**src/rtl/s_word_packer_if.sv**
```systemverilog
// Word stream handshake between the packer FIFO and its consumer.
interface s_word_packer_if;
    logic [11:0] word;
    logic        wvalid;
    logic        wready;

    modport master (output word, output wvalid, input wready);
    modport slave  (input word, input wvalid, output wready);
endinterface

```
**src/rtl/s_word_packer.sv**
```systemverilog
// Packs four enabled 3-bit S samples into a 12-bit word, buffers words in a
// small FIFO with a valid/ready output, and counts S[2] events (saturating).
module s_word_packer #(
    parameter int DEPTH = 2,
    parameter int CNT_W = 8
) (
    input  logic             clk,
    input  logic             rst_n,
    input  logic             en,
    input  logic [2:0]       s,
    input  logic             clr,
    s_word_packer_if.master  wif,
    output logic             ovf,
    output logic [CNT_W-1:0] s2_cnt
);
    localparam int AW = $clog2(DEPTH);
    localparam logic [AW:0] DEPTH_C = DEPTH[AW:0];

    logic [1:0]    slot_q;
    logic [11:0]   pack_q;
    logic [11:0]   mem [DEPTH];
    logic [AW-1:0] wr_ptr_q, rd_ptr_q;
    logic [AW:0]   count_q;
    logic [11:0]   word_q;
    logic          wvalid_q;

    logic          push_word, pop, full, do_push;
    logic [11:0]   new_word;
    logic [AW-1:0] rd_next;
    logic [AW:0]   count_next;
    logic [11:0]   head_next;

    always_comb begin
        push_word  = en && !clr && (slot_q == 2'd3);
        new_word   = {s, pack_q[8:0]};
        pop        = wvalid_q && wif.wready;
        full       = (count_q == DEPTH_C);
        do_push    = push_word && (!full || pop);
        rd_next    = pop ? rd_ptr_q + 1'b1 : rd_ptr_q;
        count_next = count_q;
        if (do_push && !pop)
            count_next = count_q + 1'b1;
        else if (!do_push && pop)
            count_next = count_q - 1'b1;
        // The head of the next cycle may be the very entry written on this edge.
        head_next = 12'h000;
        if (count_next != '0) begin
            if (do_push && (rd_next == wr_ptr_q))
                head_next = new_word;
            else
                head_next = mem[rd_next];
        end
    end

    always_ff @(posedge clk) begin
        if (do_push)
            mem[wr_ptr_q] <= new_word;
    end

    always_ff @(posedge clk or negedge rst_n) begin
        if (!rst_n) begin
            slot_q   <= 2'd0;
            pack_q   <= 12'h000;
            wr_ptr_q <= '0;
            rd_ptr_q <= '0;
            count_q  <= '0;
            word_q   <= 12'h000;
            wvalid_q <= 1'b0;
            ovf      <= 1'b0;
            s2_cnt   <= '0;
        end else begin
            if (clr) begin
                slot_q <= 2'd0;
                pack_q <= 12'h000;
            end else if (en) begin
                slot_q <= slot_q + 2'd1;
                for (int i = 0; i < 4; i++) begin
                    if (slot_q == i[1:0])
                        pack_q[3*i +: 3] <= s;
                end
            end

            if (clr)
                s2_cnt <= '0;
            else if (en && s[2] && !(&s2_cnt))
                s2_cnt <= s2_cnt + 1'b1;

            if (clr)
                ovf <= 1'b0;
            else if (push_word && !do_push)
                ovf <= 1'b1;

            if (do_push)
                wr_ptr_q <= wr_ptr_q + 1'b1;
            rd_ptr_q <= rd_next;
            count_q  <= count_next;
            word_q   <= head_next;
            wvalid_q <= (count_next != '0);
        end
    end

    assign wif.word   = word_q;
    assign wif.wvalid = wvalid_q;
endmodule
```
**src/flat_wrapper.sv**
```systemverilog
// flat-port wrapper written by rule: the top's interface ports become plain ports
module s_word_packer_flat 
#(
    parameter int DEPTH = 2,
    parameter int CNT_W = 8
)
  (clk, rst_n, en, s, clr, ovf, s2_cnt, wif_word, wif_wvalid, wif_wready);
  s_word_packer_if wif_i ();
  input  logic clk;
  input  logic rst_n;
  input  logic en;
  input  logic [2:0] s;
  input  logic clr;
  output logic ovf;
  output logic [CNT_W-1:0] s2_cnt;
  output wire logic [$bits(wif_i.word)-1:0] wif_word;
  output wire logic [$bits(wif_i.wvalid)-1:0] wif_wvalid;
  input wire logic [$bits(wif_i.wready)-1:0] wif_wready;
  assign wif_word = wif_i.word;
  assign wif_wvalid = wif_i.wvalid;
  assign wif_i.wready = wif_wready;
  s_word_packer #(.DEPTH(DEPTH), .CNT_W(CNT_W)) u_core (.clk(clk), .rst_n(rst_n), .en(en), .s(s), .clr(clr), .wif(wif_i), .ovf(ovf), .s2_cnt(s2_cnt));
endmodule
```
**config.mk**
```make
export PLATFORM = ihp-sg13g2
export DESIGN_NAME = s_word_packer_flat
export DESIGN_NICKNAME = d
export VERILOG_FILES = /design/src/rtl/s_word_packer_if.sv /design/src/rtl/s_word_packer.sv /design/src/flat_wrapper.sv
export SDC_FILE = /design/constraint.sdc
export NUM_CORES = 1
export LEC_CHECK = 0
export BUFFER_PORTS_ARGS = -buffer_cell sg13g2_buf_2
export CORE_ASPECT_RATIO = 0.9
export CORE_MARGIN = 22
export CORE_UTILIZATION = 40
export DETAILED_ROUTE_END_ITERATION = 7
export HOLD_SLACK_MARGIN = 0.08
export SYNTH_ARGS = -nofsm -noshare
export SYNTH_HDL_FRONTEND = slang
export SYNTH_SLANG_ARGS = --single-unit
```
**constraint.sdc**
```tcl
create_clock -name clk -period 2.05 [get_ports clk]
set_input_delay 0.205 -clock clk [delete_from_list [all_inputs] [get_ports clk]]
set_output_delay 0.205 -clock clk [all_outputs]
set_load 0.03 [all_outputs]
```
# == After elaboration in Yosys (flattened, before gate mapping) ==
# Memories as Yosys holds them, arrays and structs flattened.
# Index checks and enable logic that the tools add are counted.
# op_classes
n_div,0
n_addsub,6
n_bitwise,0
magnitude_cmp,0
reduce_logical,28
eq_ne,5
shifts,0
mux,18
n_mul,0
# ops
operator,n
two-way mux 12 bit,2
two-way mux 9 bit,2
two-way mux 8 bit,2
nonzero test 2 bit,7
logical AND 1 bit,10
two-way mux 3 bit,3
"adder 8 x 1 -> 8 bit, second input constant",1
two-way mux 2 bit,4
AND reduction 8 bit,1
"== test 2 bit, second input constant",3
AND reduction 2 bit,3
zero test 1 bit,5
two-way mux 1 bit,5
"adder 2 x 1 -> 2 bit, second input constant",2
"adder 1 bit, second input constant",2
"== test 2 x 1 -> 1 bit, second input constant",1
zero test 2 bit,1
"subtractor 2 x 1 -> 2 bit, second input constant",1
== test 1 bit,1
logical OR 1 bit,1
# totals
memories,1
romBits,0
inputBits,8
latch_bits,0
out_inout_bits,22
elab_cells,69
ram_bits,24
regBits,37
# memory_table
memory,depth,word_bits,read_ports,rd_ports_with_merged_regs,write_ports,line,source
u_core.mem,2,12,1,0,1,s_word_packer.sv:21,logic [11:0] mem [DEPTH];

# == Logic depth before layout (Yosys ltp) ==
# Gate-level depths: netlist of run 1.
# depth
ltp_word,10
mapped_depth,8
depth_no_buf,5

# == Worst setup path after synthesis of run 1 ==
# Ideal clock, no wire load.
# synth_path
path_type,register -> register
startpoint,"register u_core.wvalid_q, in the netlist u_core.wif.wvalid"
endpoint,"register u_core.word_q[0], in the netlist u_core.wif.word[0]"
path_stages_with_launch,7
arrival_time_ns,1.033
setup_time_ns,0.130
n_path_buf,2
period_less_slack_ns,1.163
path_slack_ns,0.887
t_required_ns,1.920
path_cell_list,dfrbpq_1 -> and2_1 -> buf_2 -> xnor2_1 -> buf_1 -> a221oi_1 -> nor3_1
# synth_between
elab_chain_len,9
elab_cells_between_ends,16
cone_classes,eq/ne: 1; mux: 5; reduce/logical: 9; memory: 1
# synth_rtl
item,line,source
start: declaration,s_word_packer.sv:25,logic wvalid_q;
start signal: assignment,s_word_packer.sv:98,wvalid_q <= (count_next != '0);
logical AND 1 bit (*),s_word_packer.sv:36,pop = wvalid_q && wif.wready;
logical OR 1 bit,s_word_packer.sv:38,do_push = push_word && (!full || pop);
logical AND 1 bit,s_word_packer.sv:38,
zero test 1 bit,s_word_packer.sv:43,else if (!do_push && pop)
logical AND 1 bit,s_word_packer.sv:43,
two-way mux 2 bit,s_word_packer.sv:43,
two-way mux 2 bit,s_word_packer.sv:41,if (do_push && !pop)
nonzero test 2 bit,s_word_packer.sv:47,if (count_next != '0) begin
two-way mux 12 bit (*),s_word_packer.sv:47,
named net u_core.head_next[0],s_word_packer.sv:31,logic [11:0] head_next;
end signal: assignment,s_word_packer.sv:97,word_q <= head_next;
end: declaration,s_word_packer.sv:24,logic [11:0] word_q;
# Mark *: on every way through the listed nets, which the timed path passes. The rest lies on a longest branch.
# A chain may end at the register's enable or synchronous reset.

# == Worst setup path in the final report of run 1 ==
# layout_path
startpoint,register u_core.slot_q[1]
endpoint,"register u_core.word_q[0], in the netlist u_core.wif.word[0]"
# layout_between
elab_chain_len,9
elab_cells_between_ends,12
cone_classes,eq/ne: 1; mux: 4; reduce/logical: 7
# layout_rtl
item,line,source
start: declaration,s_word_packer.sv:19,logic [1:0] slot_q;
start signal: assignment,s_word_packer.sv:76,slot_q <= slot_q + 2'd1;
== test 2 bit (*),s_word_packer.sv:34,push_word = en && !clr && (slot_q == 2'd3);
logical AND 1 bit (*),s_word_packer.sv:34,
logical AND 1 bit (*),s_word_packer.sv:38,
zero test 1 bit,s_word_packer.sv:43,
logical AND 1 bit,s_word_packer.sv:43,
two-way mux 2 bit,s_word_packer.sv:43,
two-way mux 2 bit,s_word_packer.sv:41,
nonzero test 2 bit,s_word_packer.sv:47,
two-way mux 12 bit (*),s_word_packer.sv:47,
named net u_core.head_next[0],s_word_packer.sv:31,
# Marked as above.

==> impl_metrics.toml, run 1 <==
[detailed_routing]
drt_first_iter_violations = 88
drt_pass1_iterations = 4
routed_via_density = 5.76
wl_mm = 7.95
final_antenna_net_count = 0
wl_metal2_mm = 3.96
route.detailed.drc = 0
routedWlPerCell_um = 23.6
metal3_length_mm = 3.87
wl_metal4_um = 117
vias = 1941

[critical_path]
required_ns = 2.24
crit_fanout = 8
crit_chain = "nand3_1, nor2_2, buf_1, mux2_1, a21o_1, buf_1, nor3_1"
cpPeakStageDelay_ns = 0.26
crit_path_frequent_cell = "buf_1"
path_buf_inv = 2
worstSetupEndpointType = "register"
crit_family = "simple AND/OR/NAND/NOR gates"
crit_arrival_ns = 1.72
worst-setup-path-type = "reg2reg"
start_kind = "register"
crit_slowest_cell = "dfrbpq_1"

[yosys]
yosysTopAreaCellShare = 0.588
ys_seq_elements = 61
synth_comb_area_leader = "simple AND/OR/NAND/NOR gates"
synth_seq_area_share = 0.588
synth-compound-area-share = 0.0724
yosys.area_share.simple = 0.178
syn_area_per_cell_sq_um = 19.9
synth.area.mux_share = 0.103
yosys-top-cells-area = "dfrbpq_1 59%, mux2_1 10%, nor2_1 4.4%, nor3_1 3.9%, a221oi_1 3.4%"
synth_top_area_cell = "dfrbpq_1"
ys.flop_type = "dfrbpq_1"
synth_cells = 256
yosys.cell_types.count = 27
ys_warn_count = 1
synth_area_sq_um = 5080
synth_xor_xnor_area_share = 0.0200

[floorplan]
die_area_sq_um = 24600
taps = 0
dieHeight_um = 151
die_x_um = 163
core_sq_um = 12500
placementRows = 28
pin_count = 30
start_util = 0.405

[clock_network]
clk_path_buf_depth = 2
cts.sinks = 61
cts_buffers = 17
cts_tree = "done"
htree_levels = 4
path_clk_slew_ns = 0.03
clk_latency_ns = 0.33
postCtsResizedCells = 0
cts_setup_buffers = 0
cts_hold_buf = 0
cts_root_buf = "buf_4"

[layout]
final_cell_mix = "61 x dfrbpq_1, 31 x nor2_1, 31 x buf_2"
drive_gt1_frac = 0.145
instances_no_fill = 337
n_antenna_cell = 0
final_common_cell = "dfrbpq_1"
stdcell_area_sq_um = 5930
nets = 344
fillCellCount = 717
area_growth_pct = 16.6

[sta]
grt_setup_unrepaired = "no"
setup_viol = 0
timing.hold.ws_ns = 0.103
slew_headroom = 0.882
fin_skew_ns = 0.00413
fin_crit_sh = 0.747
setup_slack_ns = 0.519
worstMarginPinSlew_ns = 0.297
drv_fanout = 1
max_freq_mhz = 653
drv_slew = 0
finalSetupTns_ns = 0
fin_crit_ns = 1.53
hold_viol = 0

[job]
maxCapViolations = 0

[placed_design]
placed_cells = 317
port_buffers = 29
dp_hpwl_mm = 6.04
post-place-ws_ns = 0.515
place_area_sq_um = 5520
place.gp.congestion = 0.501

[global_route]
grt_max_degree = 17
grt_overflow = 0
first_global_vias = 2117
busiest_layer = "Metal2"
use_metal2 = 0.109
antenna_found_initial = 0
grt_util_metal3 = 0.0842
grt_usage = 0.0476
grt_pass1_wl_mm = 12.8
gr-usage-metal4 = 0

[power]
static-leakage-power_uw = 0.445
power_density_nw_per_um2 = 522
ir_drop_v = 0.00499

[worst_hold_path]
hp-class = "in2async"

[outcome]
violations = "max-fanout violations"
status = "finished, violations left"
## stage by stage
stage / utilization / total power [uW]
2_1_floorplan: - / 2080
3_3_place_gp: 0.440 / 2190
3_5_place_dp: 0.440 / 2200
4_1_cts: 0.473 / 3120
5_1_grt: 0.473 / 3210
6_report: 0.473 / 3100
## report_power, final
part	switching (uW)	internal (uW)	total (uW)
Clock	326	591	917
Sequential	52.9	1750	1800
Combinational	235	144	379
Total	613	2480	3100
## path summary, 6_finish.rpt
path | start | endpoint | slack, ns | cells past startpoint
worst max-delay path | u_core.slot_q[1] | u_core.wif.word[0] | 0.52 | 7
worst min register to register | u_core.ovf | u_core.ovf | 0.31 | 2
max in group asynchronous | rst_n | u_core.wr_ptr_q | 1.44 | 3
min in group clk | s[2] | u_core.pack_q[2] | 0.11 | 3
worst max register to register | u_core.slot_q[1] | u_core.wif.word[0] | 0.52 | 7
worst min-delay path | rst_n | u_core.pack_q[5] | 0.10 | 1
## cell families (layout without fill, tap and decap cells)
kind of cell / after synthesis / in the layout
other: 1 / 24
DFF: 61 / 61
and+or+nand+nor: 107 / 107
muxes: 29 / 29
xor gates and xnor gates: 7 / 7
AOI/OAI and AO/OA: 33 / 33
buffers and inverters: 18 / 76
## area by class of cell
class / count / area, sq um / share of cell area
Clock buffer: 17 / 392 / 0.0661
Clock inverter: 3 / 16.3 / 0.00275
Inverter: 4 / 21.8 / 0.00367
Multi-Input combinational cell: 176 / 1900 / 0.321
Sequential cell: 61 / 2990 / 0.504
Tie cell: 24 / 174 / 0.0294
Timing Repair Buffer: 52 / 434 / 0.0731
## synthesized netlist by cell type, types with 2 or more instances
cell type and count:
xor2_1 2, nor3_1 22, nor2_1 31, and3_1 2, buf_2 3, xnor2_1 5
nor2b_1 19, dfrbpq_1 61, nand2b_1 4, nand2_1 15, and2_1 4, a21oi_1 13
nand3_1 5, inv_1 4, o21ai_1 7, a221oi_1 12, buf_1 7, buf_8 3
mux2_1 29
## sequential cells by signal, indices dropped and copies added (netlist names), 2 cells and up
name	count
u_core.count_q	2
u_core.mem	24
u_core.pack_q	9
u_core.s2_cnt	8
u_core.slot_q	2
u_core.wif.word	12
## metal layers
metal	part of all wire	vias up
Metal2	0.50	846
Metal3	0.49	25
Metal5	0	-
Metal4	0.015	0
Metal1	-	1070
Power figures use the tool's default switching activity.
==> run 2, diff against run 1 <==
==> constraint.sdc (replaced) <==
create_clock -name clk -period 1.5 [get_ports clk]
set_input_delay 0.15 -clock clk [delete_from_list [all_inputs] [get_ports clk]]
set_output_delay 0.15 -clock clk [all_outputs]
set_load 0.03 [all_outputs]
==> impl_metrics.toml, run 2 (synthesized netlist as in run 1, its figures left out) <==
[critical_path]
reg2reg_from = "u_core.slot_q[0]"
crit_fanout = 8
path_depth = 7
required_ns = 1.68
startpoint = "u_core.slot_q[0]"
crit_arrival_ns = 1.57
crit_family = "simple AND/OR/NAND/NOR gates"
start_kind = "register"
r2r_cells = 7
r2r_end = "u_core.wif.word[9]"
path_buf_inv = 3
crit_slowest_cell = "dfrbpq_1"
crit_chain = "nand3_1, nor2_2, buf_1, buf_1, buf_1, a221oi_1, nor3_1"
cpPeakStageDelay_ns = 0.22
cp-endpoint = "u_core.wif.word[9]"
worstSetupEndpointType = "register"
r2r_slack_ns = 0.11
worst-setup-path-type = "reg2reg"
crit_path_frequent_cell = "buf_1"

[floorplan]
pin_count = 30
taps = 0
core_sq_um = 12500
start_util = 0.405
die_area_sq_um = 24600
placementRows = 28
dieHeight_um = 151
die_x_um = 163

[sta]
hold_viol = 0
setup_viol = 0
fin_skew_ns = 0.00265
fin_crit_ns = 1.39
worstMarginPinSlew_ns = 0.337
timing.hold.ws_ns = 0.126
max_freq_mhz = 720
slew_headroom = 0.866
finalSetupTns_ns = 0
drv_slew = 0
grt_setup_unrepaired = "no"
drv_fanout = 1
fin_crit_sh = 0.926
setup_slack_ns = 0.112

[global_route]
grt_max_degree = 17
grt_usage = 0.0488
antenna_found_initial = 0
grt_util_metal3 = 0.0869
first_global_vias = 2173
busiest_layer = "Metal2"
gr-usage-metal4 = 0
grt_overflow = 0
grt_pass1_wl_mm = 13.1
use_metal2 = 0.111

[power]
p_clk_frac = 0.294
power.internal_uw = 3410
combPwrFrac = 0.129
ir_drop_v = 0.0112
power_density_nw_per_um2 = 703
seqPwrFrac = 0.578
static-leakage-power_uw = 0.439
power.switching_uw = 850
sw_frac_of_total = 0.200

[layout]
n_antenna_cell = 0
largest-register = "u_core.mem"
nets = 355
area_growth_pct = 19.2
final_cell_mix = "61 x dfrbpq_1, 33 x buf_2, 31 x nor2_1"
stdcell_area_sq_um = 6060
largest_reg_flops = 24
final_common_cell = "dfrbpq_1"
fin_util = 0.483
drive_gt1_frac = 0.149

[detailed_routing]
routedWlPerCell_um = 23.4
vias = 2021
wl_metal4_um = 57
route.detailed.drc = 0
routed_via_density = 5.81
drt_first_iter_violations = 135
metal3_length_mm = 4.01
wl_mm = 8.16
final_antenna_net_count = 0
wl_metal2_mm = 4.09
drt_pass1_iterations = 4

[placed_design]
dp_hpwl_mm = 6.14
port_buffers = 29
place.gp.congestion = 0.497
post-place-ws_ns = 0.0912
place_area_sq_um = 5540

[outcome]
violations = "max-fanout violations"
status = "finished, violations left"

[worst_hold_path]
hp-class = "in2reg"

[clock_network]
cts_root_buf = "buf_4"
htree_levels = 4
path_clk_slew_ns = 0.03
cts_buffers = 17
clk_path_buf_depth = 2
cts_tree = "done"
clk_latency_ns = 0.33
cts.sinks = 61

[job]
maxCapViolations = 0
==> run 2: what timing repair did <==
item                                    4_1_cts  5_1_grt
gates resized for setup                       0        2
hold endpoints to repair                     17        0
hold buffers                                  5        0
setup buffers                                 0        3
endpoints found under the setup margin        0        7
==> run 2: metrics by stage <==
| stage | instances | power, uW |
|---|---|---|
| after global placement | 320 | 3000 |
| final | 348 | 4260 |
| after global routing | 348 | 4420 |
| after CTS | 345 | 4280 |
| after detailed placement | 320 | 3010 |
| after floorplan | 279 | 2840 |
==> run 2: final cells by class <==
cell class              instances  area, sq um
clock buffers                  17          392
clock inverters                 3         16.3
fillers                       725         6490
inverters                       4         21.8
multi-input cells             176         1910
flip-flops and latches         61         2990
tie cells                      24          174
repair buffers                 63          562
==> run 2: how the worst min path moves through the flow <==
stage	slack, ns	from	endpoint	cells past startpoint
detailed placement	0.30	u_core.ovf	u_core.ovf	2
finish	0.13	en	u_core.ovf	5
floorplan	0.25	rst_n	u_core.count_q[0]	0
global route	0.12	en	u_core.ovf	5
CTS	0.13	en	u_core.ovf	5
global placement	0.29	u_core.ovf	u_core.ovf	2
==> run 2: power groups by stage <==
stage	combinational [uW]	sequential, uW	clock, uW
floorplan	344	2500	0
finish	548	2460	1250
CTS	541	2460	1280
detailed placement	529	2480	0
global placement	522	2480	0
global route	605	2470	1340
==> run 2: metal layers <==
layer,part of all wire,up-vias
Metal1,-,1098
Metal2,0.50,913
Metal3,0.49,10
Metal4,0.0070,0
Metal5,0,-
==> run 2: worst reg2reg max path: cells and delay by family, from the launching register on <==
family	cells	stage delay, ns
and+or+nand+nor	3	0.47
buffers and inverters	3	0.41
DFF	1	0.22
AOI/OAI and AO/OA	1	0.14
==> run 3, diff against run 2 <==
==> constraint.sdc (replaced) <==
create_clock -name clk -period 1.45 [get_ports clk]
set_input_delay 0.145 -clock clk [delete_from_list [all_inputs] [get_ports clk]]
set_output_delay 0.145 -clock clk [all_outputs]
set_load 0.03 [all_outputs]
==> impl_metrics.toml, run 3 (synthesized netlist as in run 1, its figures left out) <==
[detailed_routing]
wl_metal4_um = 66
final_antenna_net_count = 0
drt_first_iter_violations = 96
wl_metal2_mm = 4.10
routed_via_density = 5.78
routedWlPerCell_um = 23.7
metal3_length_mm = 3.98
vias = 1988
wl_mm = 8.15
drt_pass1_iterations = 4
route.detailed.drc = 0

[sta]
drv_slew = 0
grt_setup_unrepaired = "no"
worstMarginPinSlew_ns = 0.300
fin_skew_ns = 0.00662
setup_viol = 0
fin_crit_ns = 1.32
finalSetupTns_ns = 0
hold_viol = 0
drv_fanout = 1
setup_slack_ns = 0.130
fin_crit_sh = 0.910
slew_headroom = 0.880
max_freq_mhz = 758
timing.hold.ws_ns = 0.123

[global_route]
grt_pass1_wl_mm = 13.0
grt_max_degree = 17
first_global_vias = 2130
grt_usage = 0.0479
grt_overflow = 0
antenna_found_initial = 0

[worst_hold_path]
whs_path_depth = 5
hp-class = "in2reg"
hold_path_end = "u_core.ovf"
hp-start = "en"

[layout]
area_growth_pct = 18.8
largest-register = "u_core.mem"
fillCellCount = 729
drive_gt1_frac = 0.151
n_antenna_cell = 0
final_common_cell = "dfrbpq_1"
multi_input_area_sq_um = 1900
nets = 351
instances_no_fill = 344
largest_reg_flops = 24
stdcell_area_sq_um = 6040
final_cell_mix = "61 x dfrbpq_1, 32 x buf_2, 31 x nor2_1"
seqCellArea_sq_um = 2990

[critical_path]
r2r_end = "u_core.wif.word[2]"
worstSetupEndpointType = "register"
crit_chain = "nand3_1, nor2_2, buf_1, xnor2_1, a21o_1, buf_4, nor3_1"
crit_arrival_ns = 1.51
cpPeakStageDelay_ns = 0.23
crit_fanout = 8
r2r_cells = 7
crit_slowest_cell = "dfrbpq_1"
required_ns = 1.64
start_kind = "register"
worst-setup-path-type = "reg2reg"
r2r_slack_ns = 0.13
reg2reg_from = "u_core.slot_q[0]"

[clock_network]
cts_root_buf = "buf_4"
cts_buffers = 17
cts.sinks = 61
cts_tree = "done"
clk_path_buf_depth = 2
htree_levels = 4
clk_latency_ns = 0.33
path_clk_slew_ns = 0.03
postCtsResizedCells = 0

[floorplan]
die_area_sq_um = 24600
core_sq_um = 12500
placementRows = 28
dieHeight_um = 151
pin_count = 30
start_util = 0.405
die_x_um = 163
taps = 0

[power]
power_density_nw_per_um2 = 732
ir_drop_v = 0.00837
static-leakage-power_uw = 0.438

[outcome]
violations = "max-fanout violations"
status = "finished, violations left"

[job]
maxCapViolations = 0

[placed_design]
dp_hpwl_mm = 6.08
post-place-ws_ns = 0.112
placed_cells = 319
port_buffers = 29
place.gp.congestion = 0.498
place_area_sq_um = 5550
run 3: worst max path at each step:
stage / endpoint / cells past startpoint / start
after floorplan: u_core.wif.word[0] / 6 / u_core.wif.wvalid
after global placement: u_core.wif.word[4] / 8 / en
after detailed placement: u_core.wif.word[5] / 7 / u_core.slot_q[0]
after CTS: u_core.wif.word[10] / 7 / u_core.slot_q[0]
after global routing: u_core.wif.word[10] / 7 / u_core.slot_q[0]
final: u_core.wif.word[2] / 7 / u_core.slot_q[0]
run 3: metrics by stage:
stage          utilization  power, uW
2_1_floorplan            -       2940
3_3_place_gp         0.442       3130
3_5_place_dp         0.442       3140
4_1_cts              0.481       4460
5_1_grt              0.481       4590
6_report             0.481       4420
run 3: critical path: cells and delay by family (launching register included):
kind / cells / cell delay [ns]
xor gates and xnor gates: 1 / 0.10
AOI/OAI and AO/OA: 1 / 0.18
buffers and inverters: 2 / 0.27
DFF: 1 / 0.23
and+or+nand+nor: 3 / 0.41
run 3: report_power, final:
part / switching [uW] / internal (uW) / total, uW
clock network: 465 / 835 / 1300
registers: 72.2 / 2470 / 2550
logic: 342 / 236 / 578
run 3: layout make-up:
cell class	instances	share of cell area
Multi-Input combinational cell	176	0.315
Tie cell	24	0.0288
Clock inverter	3	0.00270
Timing Repair Buffer	59	0.0904
Inverter	4	0.00360
Sequential cell	61	0.495
Clock buffer	17	0.0649
run 3: layer usage:
| layer | part of all wire | GRT usage |
|---|---|---|
| Metal5 | 0.00025 | 0 |
| Metal3 | 0.49 | 0.0852 |
| Metal4 | 0.0081 | 0 |
| Metal2 | 0.50 | 0.109 |
run 3: repair_timing:
action	in CTS	in global routing
hold buffers	5	0
hold endpoints to repair	20	0
endpoints found under the setup margin	0	0
setup buffers	0	0
